==> src/rtl/mem_arbiter_2to1_if.sv <==
// Bus bundle between the two L1 cache memory ports, the arbiter and the
// off-chip memory. The arbiter attaches through the slave modport: it
// serves the cache clients and drives the memory side. The surrounding
// caches and memory model attach through the master modport.
interface mem_arbiter_2to1_if #(
   parameter int AW = 30,
   parameter int DW = 32
);
   // Client I (instruction cache)
   logic          i_read;
   logic          i_write;
   logic [AW-1:0] i_addr;
   logic [DW-1:0] i_wdata;
   logic [DW-1:0] i_rdata;
   logic          i_ready;

   // Client D (data cache)
   logic          d_read;
   logic          d_write;
   logic [AW-1:0] d_addr;
   logic [DW-1:0] d_wdata;
   logic [DW-1:0] d_rdata;
   logic          d_ready;

   // Shared memory port
   logic          mem_read;
   logic          mem_write;
   logic [AW-1:0] mem_addr;
   logic [DW-1:0] mem_wdata;
   logic [DW-1:0] mem_rdata;
   logic          mem_ready;

   modport slave (
      input  i_read, i_write, i_addr, i_wdata,
      output i_rdata, i_ready,
      input  d_read, d_write, d_addr, d_wdata,
      output d_rdata, d_ready,
      output mem_read, mem_write, mem_addr, mem_wdata,
      input  mem_rdata, mem_ready
   );

   modport master (
      output i_read, i_write, i_addr, i_wdata,
      input  i_rdata, i_ready,
      output d_read, d_write, d_addr, d_wdata,
      input  d_rdata, d_ready,
      input  mem_read, mem_write, mem_addr, mem_wdata,
      output mem_rdata, mem_ready
   );
endinterface

==> src/rtl/mem_arbiter_2to1.sv <==
// Two-client memory arbiter: shares one off-chip memory port between the
// L1 instruction cache (client I) and the L1 data cache (client D).
// One transaction is in flight at a time; memory-side outputs are registered.
// Flow: IDLE (arbitrate, latch request) -> BUSY (wait mem_ready) -> RESP
// (one-cycle ready pulse to the winner) -> IDLE.
// Optional macro MEM_ARB_DPRIO_EN: when defined, client D always wins a
// simultaneous request (fixed priority); otherwise round-robin is used and
// D wins the first tie after reset.
module mem_arbiter_2to1 #(
   parameter int AW = 30,
   parameter int DW = 32
) (
   input logic                clk,
   input logic                proc_reset_n,
   mem_arbiter_2to1_if.slave  bus
);

   typedef enum logic [1:0] {
      IDLE = 2'd0,
      BUSY = 2'd1,
      RESP = 2'd2
   } state_e;

   typedef enum logic {
      CLIENT_I = 1'b0,
      CLIENT_D = 1'b1
   } client_e;

   state_e        state_q, state_d;
   client_e       owner_q, owner_d;
`ifndef MEM_ARB_DPRIO_EN
   client_e       lastGrant_q, lastGrant_d;
`endif
   logic          memRead_q, memRead_d;
   logic          memWrite_q, memWrite_d;
   logic [AW-1:0] memAddr_q, memAddr_d;
   logic [DW-1:0] memWdata_q, memWdata_d;
   logic [DW-1:0] iRdata_q, iRdata_d;
   logic [DW-1:0] dRdata_q, dRdata_d;

   logic          iReq;
   logic          dReq;
   client_e       winner;

   // Pick which client would be granted if the arbiter were idle this cycle.
   always_comb begin
      iReq   = bus.i_read | bus.i_write;
      dReq   = bus.d_read | bus.d_write;
      winner = CLIENT_I;
      if (iReq && dReq) begin
`ifdef MEM_ARB_DPRIO_EN
         winner = CLIENT_D;
`else
         winner = (lastGrant_q == CLIENT_I) ? CLIENT_D : CLIENT_I;
`endif
      end else if (dReq) begin
         winner = CLIENT_D;
      end
   end

   // Next-state logic: latch the winner's request in IDLE, wait for memory
   // in BUSY, and return to IDLE after the single RESP cycle.
   always_comb begin
      state_d    = state_q;
      owner_d    = owner_q;
`ifndef MEM_ARB_DPRIO_EN
      lastGrant_d = lastGrant_q;
`endif
      memRead_d  = memRead_q;
      memWrite_d = memWrite_q;
      memAddr_d  = memAddr_q;
      memWdata_d = memWdata_q;
      iRdata_d   = iRdata_q;
      dRdata_d   = dRdata_q;

      case (state_q)
         IDLE: begin
            if (iReq || dReq) begin
               state_d = BUSY;
               owner_d = winner;
`ifndef MEM_ARB_DPRIO_EN
               lastGrant_d = winner;
`endif
               // A simultaneous read and write from one client is a write.
               if (winner == CLIENT_D) begin
                  memAddr_d  = bus.d_addr;
                  memWdata_d = bus.d_wdata;
                  memWrite_d = bus.d_write;
                  memRead_d  = bus.d_read & ~bus.d_write;
               end else begin
                  memAddr_d  = bus.i_addr;
                  memWdata_d = bus.i_wdata;
                  memWrite_d = bus.i_write;
                  memRead_d  = bus.i_read & ~bus.i_write;
               end
            end
         end

         BUSY: begin
            if (bus.mem_ready) begin
               memRead_d  = 1'b0;
               memWrite_d = 1'b0;
               state_d    = RESP;
               if (owner_q == CLIENT_D) begin
                  dRdata_d = bus.mem_rdata;
               end else begin
                  iRdata_d = bus.mem_rdata;
               end
            end
         end

         RESP: begin
            state_d = IDLE;
         end

         default: begin
            state_d = IDLE;
         end
      endcase
   end

   // State and datapath registers; reset abandons any transaction at once.
   always_ff @(posedge clk or negedge proc_reset_n) begin
      if (!proc_reset_n) begin
         state_q     <= IDLE;
         owner_q     <= CLIENT_I;
`ifndef MEM_ARB_DPRIO_EN
         lastGrant_q <= CLIENT_I;
`endif
         memRead_q   <= 1'b0;
         memWrite_q  <= 1'b0;
         memAddr_q   <= '0;
         memWdata_q  <= '0;
         iRdata_q    <= '0;
         dRdata_q    <= '0;
      end else begin
         state_q     <= state_d;
         owner_q     <= owner_d;
`ifndef MEM_ARB_DPRIO_EN
         lastGrant_q <= lastGrant_d;
`endif
         memRead_q   <= memRead_d;
         memWrite_q  <= memWrite_d;
         memAddr_q   <= memAddr_d;
         memWdata_q  <= memWdata_d;
         iRdata_q    <= iRdata_d;
         dRdata_q    <= dRdata_d;
      end
   end

   assign bus.mem_read  = memRead_q;
   assign bus.mem_write = memWrite_q;
   assign bus.mem_addr  = memAddr_q;
   assign bus.mem_wdata = memWdata_q;
   assign bus.i_rdata   = iRdata_q;
   assign bus.d_rdata   = dRdata_q;
   assign bus.i_ready   = (state_q == RESP) && (owner_q == CLIENT_I);
   assign bus.d_ready   = (state_q == RESP) && (owner_q == CLIENT_D);

endmodule

==> src/flat_wrapper.sv <==
// flat-port wrapper written by rule: the top's interface ports become plain ports
module mem_arbiter_2to1_flat 
#(
   parameter int AW = 30,
   parameter int DW = 32
)
  (clk, proc_reset_n, bus_i_read, bus_i_write, bus_i_addr, bus_i_wdata, bus_i_rdata, bus_i_ready, bus_d_read, bus_d_write, bus_d_addr, bus_d_wdata, bus_d_rdata, bus_d_ready, bus_mem_read, bus_mem_write, bus_mem_addr, bus_mem_wdata, bus_mem_rdata, bus_mem_ready);
  mem_arbiter_2to1_if #(.AW(AW), .DW(DW)) bus_i ();
  input logic clk;
  input logic proc_reset_n;
  input wire logic [$bits(bus_i.i_read)-1:0] bus_i_read;
  input wire logic [$bits(bus_i.i_write)-1:0] bus_i_write;
  input wire logic [$bits(bus_i.i_addr)-1:0] bus_i_addr;
  input wire logic [$bits(bus_i.i_wdata)-1:0] bus_i_wdata;
  output wire logic [$bits(bus_i.i_rdata)-1:0] bus_i_rdata;
  output wire logic [$bits(bus_i.i_ready)-1:0] bus_i_ready;
  input wire logic [$bits(bus_i.d_read)-1:0] bus_d_read;
  input wire logic [$bits(bus_i.d_write)-1:0] bus_d_write;
  input wire logic [$bits(bus_i.d_addr)-1:0] bus_d_addr;
  input wire logic [$bits(bus_i.d_wdata)-1:0] bus_d_wdata;
  output wire logic [$bits(bus_i.d_rdata)-1:0] bus_d_rdata;
  output wire logic [$bits(bus_i.d_ready)-1:0] bus_d_ready;
  output wire logic [$bits(bus_i.mem_read)-1:0] bus_mem_read;
  output wire logic [$bits(bus_i.mem_write)-1:0] bus_mem_write;
  output wire logic [$bits(bus_i.mem_addr)-1:0] bus_mem_addr;
  output wire logic [$bits(bus_i.mem_wdata)-1:0] bus_mem_wdata;
  input wire logic [$bits(bus_i.mem_rdata)-1:0] bus_mem_rdata;
  input wire logic [$bits(bus_i.mem_ready)-1:0] bus_mem_ready;
  assign bus_i.i_read = bus_i_read;
  assign bus_i.i_write = bus_i_write;
  assign bus_i.i_addr = bus_i_addr;
  assign bus_i.i_wdata = bus_i_wdata;
  assign bus_i_rdata = bus_i.i_rdata;
  assign bus_i_ready = bus_i.i_ready;
  assign bus_i.d_read = bus_d_read;
  assign bus_i.d_write = bus_d_write;
  assign bus_i.d_addr = bus_d_addr;
  assign bus_i.d_wdata = bus_d_wdata;
  assign bus_d_rdata = bus_i.d_rdata;
  assign bus_d_ready = bus_i.d_ready;
  assign bus_mem_read = bus_i.mem_read;
  assign bus_mem_write = bus_i.mem_write;
  assign bus_mem_addr = bus_i.mem_addr;
  assign bus_mem_wdata = bus_i.mem_wdata;
  assign bus_i.mem_rdata = bus_mem_rdata;
  assign bus_i.mem_ready = bus_mem_ready;
  mem_arbiter_2to1 #(.AW(AW), .DW(DW)) u_core (.clk(clk), .proc_reset_n(proc_reset_n), .bus(bus_i));
endmodule
==> config.mk <==
export PLATFORM = ihp-sg13g2
export DESIGN_NAME = mem_arbiter_2to1_flat
export DESIGN_NICKNAME = d
export VERILOG_FILES = /design/src/rtl/mem_arbiter_2to1_if.sv /design/src/rtl/mem_arbiter_2to1.sv /design/src/flat_wrapper.sv
export SDC_FILE = /design/constraint.sdc
export NUM_CORES = 1
export LEC_CHECK = 0
export ABC_AREA = 1
export BUFFER_PORTS_ARGS = -buffer_cell sg13g2_buf_2
export CORE_ASPECT_RATIO = 1.4
export CORE_MARGIN = 20
export CORE_UTILIZATION = 44
export CTS_BUF_LIST = sg13g2_buf_2 sg13g2_buf_4 sg13g2_buf_8
export DETAILED_ROUTE_END_ITERATION = 10
export PLACE_DENSITY_LB_ADDON = 0.05
export SETUP_SLACK_MARGIN = 0.02
export SYNTH_ARGS = -nofsm -noshare
export SYNTH_HDL_FRONTEND = slang
export SYNTH_SLANG_ARGS = --single-unit
==> constraint.sdc <==
create_clock -name clk -period 0.93 [get_ports clk]
set_clock_uncertainty 0.05 [all_clocks]
set_input_delay 0.1395 -clock clk [delete_from_list [all_inputs] [get_ports clk]]
set_output_delay 0.1395 -clock clk [all_outputs]
set_load 0.01 [all_outputs]
# --- Word-level counts from Yosys, hierarchy flattened ---
# Index checks and enable logic that the tools add are counted.
totals:
  reg_bits: 131
  inputBits: 163
  output_inout_bits: 130
  word_cells: 45
op_classes:
  n_eq_ne: 4
  muxes: 15
  bitwise_logic: 7
  reduce_logical: 11
ops:
  columns: ["operator", "n"]
  rows:
  - ["$mux 32", 1]
  - ["$mux 30", 1]
  - ["$reduce_and 3->1", 3]
  - ["$mux 1", 8]
  - ["$mux 2", 2]
  - ["$pmux 1 s2", 2]
  - ["$pmux 2 s2", 1]
  - ["$reduce_and 2->1", 2]
  - ["$logic_and 1x1->1", 3]
  - ["$not 1->1", 3]
  - ["$and 1x1->1", 2]
  - ["$eq 2x1->1 const B", 1]
  - ["$eq 2x2->1 const B", 1]
  - ["$logic_not 2->1", 1]
  - ["$ne 2x1->1 const B", 1]
  - ["$ne 2x2->1 const B", 1]
  - ["$or 1x1->1", 2]
  - ["$reduce_bool 2->1", 1]
  - ["$logic_or 1x1->1", 1]

# --- Longest topological paths before layout ---
# Gate-level depths: netlist (run 1).
logic_depth:
  depth_word: 6
  mapped_depth: 9
  ltp_nobuf: 8

# --- Worst setup path before layout (run 1) ---
# Ideal clock, no wire load.
synth_timing:
  path_type: "reg2reg"
  startpoint: "register u_core.state_q[1]"
  endpoint: "register u_core.dRdata_q[12] (netlist: u_core.bus.d_rdata[12])"
  setup_time_ns: 0.122
  t_arrival_ns: 0.710
  required_time_ns: 0.758
  setup_slack_ns: 0.049
  path_stages_with_launch: 9
  n_path_buf: 2
  synth_period_minus_slack_ns: 0.881
  path_cell_list: "dfrbpq_1 > inv_8 > nand2_2 > nor2b_2 > nand2_2 > buf_8 > buf_16 > nand2_1 > o21ai_1"
synth_via:
  elab_chain_cells: 2
synth_rtl:
  columns: ["element", "line_no", "rtl"]
  rows:
  - ["from (decl)", "mem_arbiter_2to1.sv:29", "state_e state_q, state_d;"]
  - ["from (signal assigned)", "mem_arbiter_2to1.sv:137", "state_q <= state_d;"]
  - ["$eq 2x1->1", "mem_arbiter_2to1.sv:76", "case (state_q)"]
  - ["$reduce_and 3->1 (no source line)", null, null]
  - ["to (signal assigned)", "mem_arbiter_2to1.sv:147", "dRdata_q <= dRdata_d;"]
  - ["to (decl)", "mem_arbiter_2to1.sv:39", "logic [DW-1:0] dRdata_q, dRdata_d;"]
# No other way between the ends.
# A chain may end at the register's enable or synchronous reset.

# --- Worst setup path in the final report (run 1) ---
layout_timing:
  startpoint: "register u_core.state_q[0]"
  endpoint: "register u_core.iRdata_q[18] (netlist: u_core.bus.i_rdata[18])"
layout_via:
  elab_chain_cells: 2
layout_rtl:
  columns: ["element", "line_no", "rtl"]
  rows:
  - ["$eq 2x1->1", "mem_arbiter_2to1.sv:76", null]
  - ["$reduce_and 3->1 (no source line)", null, null]
  - ["to (signal assigned)", "mem_arbiter_2to1.sv:146", "iRdata_q <= iRdata_d;"]
  - ["to (decl)", "mem_arbiter_2to1.sv:38", "logic [DW-1:0] iRdata_q, iRdata_d;"]
# No other way between the ends.

==> results of run 1 <==
## metal layers
metal / global-route usage, % / wire (um)
Metal5: 0 / 0
Metal2: 26.3 / 17800
Metal4: 0 / 781
Metal3: 15.4 / 14200
## final cells by class
class / count / area share [%]
flip-flops and latches: 131 / 34.1
repair buffers: 498 / 33.9
multi-input cells: 467 / 20.9
clock buffers: 49 / 6.14
inverters: 162 / 4.86
clock inverters: 3 / 0.0867
## flip-flops by register name, indices dropped and copies added, names as in the netlist
register              flops
u_core.bus.d_rdata       32
u_core.bus.i_rdata       32
u_core.bus.mem_addr      30
u_core.bus.mem_write      1
u_core.bus.mem_read       1
u_core.owner_q            1
u_core.state_q            2
u_core.bus.mem_wdata     32
## cell families after synthesis
logic type / synth area share [%]
buffers and inverters: 15.9
flip-flops: 52.5
AND/OR/NAND/NOR: 26.3
AO/OA/AOI/OAI: 5.17
## metrics by stage
step,util (%),setup TNS [ps],hold WS [ps],total power [mW]
floorplan,-,0,171,16.7
global placement,57.7,-7540,226,20.5
CTS,68.3,-7300,17.6,28.2
finish,69.4,-7070,30.1,28.5
detailed placement,57.7,-11440,228,20.6
global route,69.4,-12960,3.28,30.0
## layout by cell type (no fill, tap or decap), types with 3 or more instances in the layout
cell type,netlist,final
dfrbpq_1,131,128
dfrbpq_2,0,3
buf_8,14,108
nand2_2,20,40
buf_2,8,324
nand3_1,125,125
buf_1,6,41
dlygate4sd3_1,0,32
nand2_1,244,224
buf_4,10,22
inv_1,159,161
buf_16,10,20
o21ai_1,68,68
## critical path, stage by stage (launching register included)
cell and delay, ps:
dfrbpq_2 190, buf_2 80, nand2_2 50, nor2b_2 90, nand2_2 100, buf_8 100, buf_16 80, buf_2 80
o21ai_1 90
## report_power, final
group | internal [mW] | switching [mW] | total (mW)
combinational | 5.78 | 4.69 | 10.5
sequential | 11.4 | 0.982 | 12.4
clock | 3.85 | 1.85 | 5.70
## worst max-delay path by stage
| stage | start | to | slack [ps] | cells after the start |
|---|---|---|---|---|
| final | u_core.state_q[0] | u_core.bus.i_rdata[18] | -110 | 8 |
| after global routing | u_core.owner_q | bus_d_ready | -150 | 5 |
| after CTS | u_core.owner_q | bus_d_ready | -110 | 5 |
| after detailed placement | u_core.state_q[0] | u_core.bus.i_rdata[4] | -280 | 8 |
| after global placement | bus_i_write | u_core.bus.mem_wdata[1] | -110 | 10 |
| after floorplan | u_core.state_q[1] | u_core.bus.d_rdata[12] | 50 | 8 |
## what timing repair did
action                                  CTS  global route
hold endpoints to repair                 62             0
pin swaps                                28            27
hold buffers                             32             0
endpoints found under the setup margin  128           132
gates resized for setup                 115            27
setup buffers                            22             6
gates cloned                              0             0
## Yosys cell counts
cell type  instances  share of area, %
buf_1              6              0.36
dfrbpq_1         131                53
nand2_1          244                15
nor2_2             1             0.089
nor2b_2            1              0.10
inv_8              1              0.15
a21oi_2            1              0.12
nand3_1          125               9.3
nor3_1             2              0.15
buf_8             14               2.7
inv_4              1             0.089
nor2_1             1             0.059
nand2_2           20               1.8
nand2b_2           1              0.12
buf_16            10               3.7
nand2b_1           1             0.074
nor2b_1            1             0.074
inv_2              1             0.059
buf_2              8              0.59
o21ai_1           68               5.1
buf_4             10               1.2
inv_1            159               7.1
nand3b_1           1              0.10
==> results.py, run 1 <==
metrics = {
    "min_path": {
        "min-delay-start": "bus_mem_ready",
        "hp-class": "primary input to flop",
        "whs_endpoint": "u_core.state_q[0]",
        "hold_depth": 3,
    },
    "layout": {
        "fillers": 1314,
        "area_growth_pct": 54.2,
        "stdcell_count": 1310,
        "nNetsFinal": 1472,
        "antenna_cells": 0,
        "seq_area_mm2": 0.00642,
        "drive_gt1_share_pct": 40.3,
        "multi_input_area_mm2": 0.00394,
        "final_area_mm2": 0.0188,
    },
    "grt": {
        "grt_max_degree": 17,
        "antenna_found_initial": 0,
        "track_usage_pct": 10.1,
        "grt-ovfl-total": 0,
        "grt_pass1_wl_mm": 47.7,
        "grt_pass1_vias": 6744,
    },
    "logic_synthesis": {
        "ys_types": 23,
        "yosysSeqAreaShare_pct": 52.5,
        "avgSynthCellArea_um2": 15.1,
        "yosysWarnings": 1,
        "synth_area_mm2": 0.0122,
        "synth_fp_nets": 971,
        "ys_ff_latch": 131,
        "syn_inst": 808,
    },
    "worst_setup_path": {
        "r2r-end": "u_core.bus.i_rdata[18]",
        "cp-end-kind": "flop",
        "worst_ep_required_time_ps": 1040,
        "path_max_fanout": 8,
        "timing.rr.start": "u_core.state_q[0]",
        "worstSetupPathType": "flop to flop",
        "critPathLaunchType": "flop",
        "worstRegToRegCells": 8,
        "rrSetupSlack_ps": -110,
        "worstPathArrival_ps": 1160,
    },
    "drt": {
        "num_vias": 6621,
        "drc_errors": 0,
        "drt_pass1_iterations": 4,
        "routedWlPerCell_um": 25.0,
        "drtAntennaViolNets": 0,
        "drt-total-wl_mm": 32.7,
        "vias_per_cell": 5.05,
        "drt_iter0_drc": 370,
    },
    "clock_tree": {
        "clock-sinks": 131,
        "path_clk_slew_ps": 20,
        "h-tree-depth": 5,
        "cts.path.max_buffers": 3,
        "insertion_delay_ps": 300,
        "clockRootBuffer": "buf_8",
        "cts_tree": "built",
        "cts_inserted_buffers": 49,
    },
    "floorplan": {
        "coreArea_mm2": 0.0271,
        "die-area_mm2": 0.0429,
        "die_w_um": 181,
        "rows": 51,
        "pin_count": 293,
        "start_util_pct": 45.0,
        "tapCellCount": 0,
        "chipHeight_um": 237,
    },
    "timing": {
        "worst_pin_slew_ps": 199,
        "fmax_ghz": 0.957,
        "finalHoldViolCount": 0,
        "min_period_ps": 1040,
        "slew_viol_final": 0,
        "final-setup-viol-count": 128,
        "rsz0062_at_grt": "true",
        "min_period_over_period_pct": 112,
        "finalWorstSetupSlack_ps": -114,
        "drv_fanout": 1,
        "slew_headroom_pct": 92.1,
    },
    "power_and_ir_drop": {
        "leakage_nw": 699,
        "power.density_mw_per_mm2": 1520,
        "vdd_drop_max_v": 0.0522,
    },
    "placement": {
        "placed_area_mm2": 0.0157,
        "io_buffers": 292,
        "place_inst": 1201,
        "pre_cts_ws_ps": -284,
        "hpwl_mm": 25.6,
        "gp_congestion": 0.602,
    },
    "run_status": {
        "violations": "fanout limit, setup timing",
        "outcome": "complete, but fails checks",
    },
    "run": {
        "cap_violations": 0,
    },
}
No activity file was read; power rests on OpenSTA's default activity.
==> run 2: changes to the inputs <==
--- a/config.mk
+++ b/config.mk
@@ -5,7 +5,6 @@
 export SDC_FILE = /design/constraint.sdc
 export NUM_CORES = 1
 export LEC_CHECK = 0
-export ABC_AREA = 1
 export BUFFER_PORTS_ARGS = -buffer_cell sg13g2_buf_2
 export CORE_ASPECT_RATIO = 1.4
 export CORE_MARGIN = 20
==> run 2 against run 1 <==
The run still ends with fanout limit, setup timing unresolved; worst hold slack got worse by 17 ps; register-to-register slack got worse by 99 ps; utilization increased by 17 points; highest routed layer unchanged.
==> results.py, run 2 <==
metrics = {
    "power_and_ir_drop": {
        "clkPwrFrac_pct": 18.4,
        "leakage_nw": 492,
        "p_int_mw": 23.1,
        "power.density_mw_per_mm2": 1600,
        "seq_power_share_pct": 39.8,
        "power_switching_share_pct": 27.3,
        "combPwrFrac_pct": 41.8,
        "finalPower_mw": 31.8,
        "switchingPower_mw": 8.68,
        "vdd_drop_max_v": 0.0360,
    },
    "grt": {
        "grt_max_degree": 17,
        "grt-ovfl-total": 0,
        "grt_pass1_wl_mm": 54.4,
        "antenna_found_initial": 0,
        "track_usage_pct": 13.1,
        "grt_pass1_vias": 6844,
    },
    "logic_synthesis": {
        "ys_types": 20,
        "yosysWarnings": 1,
        "ys_ff_latch": 131,
        "synth_area_mm2": 0.0105,
        "yosysSeqAreaShare_pct": 61.3,
        "ys_top_cells_by_count": "dfrbpq_1 (131), inv_1 (66), nand2_1 (66), a22oi_1 (63), a21oi_1 (62)",
        "synthMostInstantiatedCell": "dfrbpq_1",
        "yosys_most_used_dff": "dfrbpq_1",
        "synth_top_cells_by_area": "dfrbpq_1 (61%), mux2_1 (10%), a22oi_1 (6.5%), a21oi_1 (5.4%), nand2_1 (4.6%)",
        "synth_fp_nets": 674,
        "avgSynthCellArea_um2": 20.5,
        "syn_inst": 511,
        "yosysTopAreaCell": "dfrbpq_1",
        "yosysTopAreaCellShare_pct": 61.3,
    },
    "layout": {
        "drive_gt1_share_pct": 47.7,
        "final_common_cell": "buf_2",
        "final_area_mm2": 0.0199,
        "stdcell_count": 1106,
        "antenna_cells": 0,
        "layout_common_cells": "buf_2 (301), dlygate4sd3_1 (149), dfrbpq_1 (128)",
        "area_growth_pct": 90.4,
        "nNetsFinal": 1267,
    },
    "drt": {
        "drtAntennaViolNets": 0,
        "drt_pass1_iterations": 4,
        "drt_iter0_drc": 440,
        "wl_metal4_mm": 3.68,
        "num_vias": 6741,
        "wl_metal2_mm": 20.7,
        "routedWlPerCell_um": 36.7,
        "drt-total-wl_mm": 40.6,
        "drc_errors": 0,
        "route.metal3.wl_mm": 16.2,
        "vias_per_cell": 6.09,
    },
    "timing": {
        "min_period_over_period_pct": 123,
        "whs_ps": 13.0,
        "rsz0062_at_grt": "true",
        "min_period_ps": 1140,
        "finalHoldViolCount": 0,
        "drv_fanout": 1,
        "slew_viol_final": 0,
        "finalWorstSetupSlack_ps": -213,
        "slew_headroom_pct": 89.8,
        "fmax_ghz": 0.875,
        "worst_pin_slew_ps": 257,
        "final-setup-viol-count": 128,
    },
    "placement": {
        "place_inst": 877,
        "hpwl_mm": 23.4,
        "gp_congestion": 0.634,
        "placed_area_mm2": 0.0141,
        "io_buffers": 292,
        "pre_cts_ws_ps": -410,
    },
    "worst_setup_path": {
        "path_max_fanout": 8,
        "cp-startpoint": "u_core.state_q[1]",
        "worst_ep_required_time_ps": 1030,
        "worstPathArrival_ps": 1250,
        "critPathLaunchType": "flop",
        "worstSetupPathType": "flop to flop",
        "timing.rr.start": "u_core.state_q[1]",
        "cp-end-kind": "flop",
    },
    "clock_tree": {
        "clock-sinks": 131,
        "cts_inserted_buffers": 49,
        "cts.path.max_buffers": 3,
        "path_clk_slew_ps": 30,
        "insertion_delay_ps": 300,
        "h-tree-depth": 5,
        "cts_tree": "built",
        "clockRootBuffer": "buf_8",
    },
    "floorplan": {
        "coreArea_mm2": 0.0231,
        "tapCellCount": 0,
        "die-area_mm2": 0.0379,
        "pin_count": 293,
        "start_util_pct": 45.3,
        "chipHeight_um": 223,
        "rows": 47,
        "die_w_um": 170,
    },
    "min_path": {
        "min-delay-start": "bus_d_addr[5]",
        "hp-class": "primary input to flop",
    },
    "run_status": {
        "outcome": "complete, but fails checks",
        "violations": "fanout limit, setup timing",
    },
    "run": {
        "cap_violations": 0,
    },
}
[run 2: final cells by class]
type | count | area [um^2]
sequential | 131 | 6420
clock buffer | 50 | 1160
multi-input combinational | 278 | 3490
timing repair buffer | 578 | 8480
inverter | 66 | 367
fill | 603 | 3170
clock inverter | 3 | 16.3
[run 2: kinds of logic (layout without fill, tap and decap cells)]
family | after synthesis | count (layout) | synth area share (%)
buf+inv | 102 | 697 | 9.03
compound gates | 130 | 130 | 12.3
mux | 64 | 64 | 11.2
flops | 131 | 131 | 61.3
simple gates | 84 | 84 | 6.17
[run 2: power groups by stage]
stage / clock (mW) / combinational (mW) / sequential, mW
6_report: 5.85 / 13.3 / 12.7
5_1_grt: 6.13 / 14.0 / 12.9
4_1_cts: 5.76 / 12.0 / 12.5
3_5_place_dp: 0 / 8.51 / 12.5
3_3_place_gp: 0 / 8.30 / 12.5
2_1_floorplan: 0 / 3.70 / 12.9
[run 2: critical path, stage by stage, from the launching register on]
cell and delay (ps):
dfrbpq_2 190, nor2_2 80, o21ai_1 110, buf_8 130, buf_16 90, buf_16 80, buf_16 80, a21oi_2 90
a22oi_1 110
[run 2: stage by stage]
stage / setup TNS [ps] / util [%]
global route: -17590 / 86.3
detailed placement: -17310 / 61.2
floorplan: -3910 / -
finish: -11230 / 86.3
CTS: -7410 / 84.6
global placement: -12880 / 61.2
[run 2: path summary, 6_finish.rpt]
check	endpoint	slack, ps	depth (start not counted)
worst max-delay path	u_core.bus.mem_addr[27]	-210	8
worst min-delay path	u_core.bus.mem_addr[5]	10	3
worst max register to register	u_core.bus.mem_addr[27]	-210	8
worst min register to register	u_core.bus.mem_wdata[14]	250	2
max in group asynchronous	u_core.bus.mem_wdata[9]	440	2
min in group asynchronous	u_core.bus.mem_wdata[4]	60	1
[run 2: layer usage]
| layer | track usage [%] | part of all wire (%) | up-vias |
|---|---|---|---|
| Metal1 | - | - | 3051 |
| Metal5 | 0 | 0 | - |
| Metal4 | 2.09 | 9.1 | 0 |
| Metal3 | 18.2 | 40 | 412 |
| Metal2 | 34.5 | 51 | 3278 |
[run 2: timing repair]
| item | CTS | global route |
|---|---|---|
| resized for setup | 168 | 43 |
| pin swaps | 39 | 35 |
| setup buffers | 23 | 13 |
| hold endpoints to repair | 127 | 1 |
| setup endpoints to repair | 129 | 132 |
| hold buffers | 148 | 1 |
==> run 3: changes to the inputs <==
--- a/config.mk
+++ b/config.mk
@@ -5,6 +5,7 @@
 export SDC_FILE = /design/constraint.sdc
 export NUM_CORES = 1
 export LEC_CHECK = 0
+export ABC_AREA = 1
 export BUFFER_PORTS_ARGS = -buffer_cell sg13g2_buf_2
 export CORE_ASPECT_RATIO = 1.4
 export CORE_MARGIN = 20
@@ -12,7 +13,6 @@
 export CTS_BUF_LIST = sg13g2_buf_2 sg13g2_buf_4 sg13g2_buf_8
 export DETAILED_ROUTE_END_ITERATION = 10
 export PLACE_DENSITY_LB_ADDON = 0.05
-export SETUP_SLACK_MARGIN = 0.02
 export SYNTH_ARGS = -nofsm -noshare
 export SYNTH_HDL_FRONTEND = slang
 export SYNTH_SLANG_ARGS = --single-unit
==> run 3 against run 2 <==
Count of clock-buffer cells in the layout is 1 lower; critical path depth stayed put; combinational power is 22% lower; via count is 1.4% lower; the run still ends with fanout limit, setup timing unresolved; non-clock buffer count is 79 lower; critical endpoint is now u_core.bus.i_rdata[18]; first-iteration DRC count is 31% lower; cell area is 5.8% lower; die area is 13% higher; worst setup slack better by 100 ps.
==> results.py, run 3 (synthesized netlist as in run 1, its figures left out) <==
metrics = {
    "placement": {
        "gp_congestion": 0.602,
        "pre_cts_ws_ps": -284,
        "place_inst": 1201,
        "io_buffers": 292,
        "hpwl_mm": 25.6,
        "placed_area_mm2": 0.0157,
    },
    "worst_setup_path": {
        "worstSetupPathType": "flop to flop",
        "rrSetupSlack_ps": -110,
        "worstPathArrival_ps": 1150,
        "crit_path_end": "u_core.bus.i_rdata[18]",
        "critPathLaunchType": "flop",
        "worst_ep_required_time_ps": 1040,
        "cp-startpoint": "u_core.state_q[0]",
        "worstRegToRegCells": 8,
        "path_max_fanout": 8,
        "cp-end-kind": "flop",
        "r2r-end": "u_core.bus.i_rdata[18]",
        "timing.rr.start": "u_core.state_q[0]",
    },
    "clock_tree": {
        "cts_inserted_buffers": 49,
        "clockRootBuffer": "buf_8",
        "cts.path.max_buffers": 3,
        "path_clk_slew_ps": 20,
        "insertion_delay_ps": 300,
        "h-tree-depth": 5,
        "cts_tree": "built",
        "clock-sinks": 131,
    },
    "grt": {
        "grt_pass1_vias": 6749,
        "grt_pass1_wl_mm": 47.6,
        "grt_max_degree": 17,
        "grt-ovfl-total": 0,
        "antenna_found_initial": 0,
        "track_usage_pct": 10.1,
    },
    "power_and_ir_drop": {
        "power.density_mw_per_mm2": 1510,
        "finalPower_mw": 28.4,
        "leakage_nw": 700,
        "p_int_mw": 20.9,
        "power_switching_share_pct": 26.3,
        "vdd_drop_max_v": 0.0518,
        "combPwrFrac_pct": 36.4,
        "clkPwrFrac_pct": 20.0,
        "seq_power_share_pct": 43.5,
        "switchingPower_mw": 7.48,
    },
    "drt": {
        "drtAntennaViolNets": 0,
        "routedWlPerCell_um": 25.0,
        "num_vias": 6648,
        "wl_metal4_um": 487,
        "drc_errors": 0,
        "drt_pass1_iterations": 4,
        "drt_iter0_drc": 304,
        "drt-total-wl_mm": 32.7,
        "vias_per_cell": 5.07,
        "wl_metal2_mm": 18.0,
        "route.metal3.wl_mm": 14.2,
    },
    "layout": {
        "fillers": 1320,
        "stdcell_count": 1311,
        "layout_common_cells": "buf_2 (325), nand2_1 (228), inv_1 (161)",
        "final_area_mm2": 0.0188,
        "drive_gt1_share_pct": 40.0,
        "multi_input_area_mm2": 0.00393,
        "antenna_cells": 0,
        "seq_area_mm2": 0.00642,
        "nNetsFinal": 1473,
        "final_common_cell": "buf_2",
        "area_growth_pct": 53.8,
    },
    "timing": {
        "fmax_ghz": 0.962,
        "finalHoldViolCount": 0,
        "worst_pin_slew_ps": 200,
        "final-setup-viol-count": 128,
        "min_period_over_period_pct": 112,
        "finalWorstSetupSlack_ps": -110,
        "slew_viol_final": 0,
        "min_period_ps": 1040,
        "rsz0062_at_grt": "true",
        "slew_headroom_pct": 92.0,
        "drv_fanout": 1,
    },
    "floorplan": {
        "start_util_pct": 45.0,
        "rows": 51,
        "tapCellCount": 0,
        "chipHeight_um": 237,
        "die_w_um": 181,
        "coreArea_mm2": 0.0271,
        "die-area_mm2": 0.0429,
        "pin_count": 293,
    },
    "min_path": {
        "hp-class": "primary input to flop",
    },
    "run_status": {
        "outcome": "complete, but fails checks",
        "violations": "fanout limit, setup timing",
    },
    "run": {
        "cap_violations": 0,
    },
}
[run 3: per-layer routing]
metal   part of all wire [%]  GRT usage (%)
Metal5                 0.049              0
Metal3                    43           15.4
Metal2                    55           26.3
Metal4                   1.5              0
[run 3: worst max-delay path, cell delays in order, from the launching register on]
cell and delay (ps):
dfrbpq_2 190, buf_2 80, nand2_2 50, nor2b_2 90
nand2_2 100, buf_8 100, buf_16 80, buf_2 80
o21ai_1 90
[run 3: timing repair]
action | in CTS | in global routing
gates resized for setup | 105 | 32
endpoints found under the hold margin | 62 | 0
setup buffers | 22 | 7
setup endpoints to repair | 128 | 132
pin swaps | 31 | 30
hold buffers | 32 | 0
[run 3: power groups by stage]
stage | registers (mW) | logic, mW | clock network, mW
final | 12.4 | 10.4 | 5.69
after floorplan | 12.7 | 3.98 | 0
after CTS | 12.4 | 9.90 | 5.72
after detailed placement | 12.4 | 8.27 | 0
after global routing | 12.6 | 11.2 | 6.02
after global placement | 12.3 | 8.20 | 0
[run 3: worst min path at each step]
stage                                       from                        to  slack (ps)  cells past startpoint
after floorplan                    bus_mem_ready         u_core.state_q[0]         170                      1
after global placement     u_core.bus.i_rdata[0]     u_core.bus.i_rdata[0]         230                      2
after detailed placement  u_core.bus.i_rdata[29]    u_core.bus.i_rdata[29]         230                      2
after CTS                          bus_mem_ready         u_core.state_q[0]          20                      3
after global routing             bus_i_wdata[17]  u_core.bus.mem_wdata[17]           3                      5
final                              bus_mem_ready         u_core.state_q[0]          30                      3
[run 3: layout make-up]
class / count / share of cell area [%]
sequential: 131 / 34.2
clock inverter: 3 / 0.0870
multi-input combinational: 467 / 20.9
timing repair buffer: 499 / 33.8
inverter: 162 / 4.87
clock buffer: 49 / 6.15
[run 3: stage by stage]
step	util, %	hold WS, ps	setup TNS, ps
2_1_floorplan	-	171	0
3_3_place_gp	57.7	226	-7540
3_5_place_dp	57.7	228	-11440
4_1_cts	68.0	17.6	-7270
5_1_grt	69.3	3.28	-13220
6_report	69.3	33.6	-6670
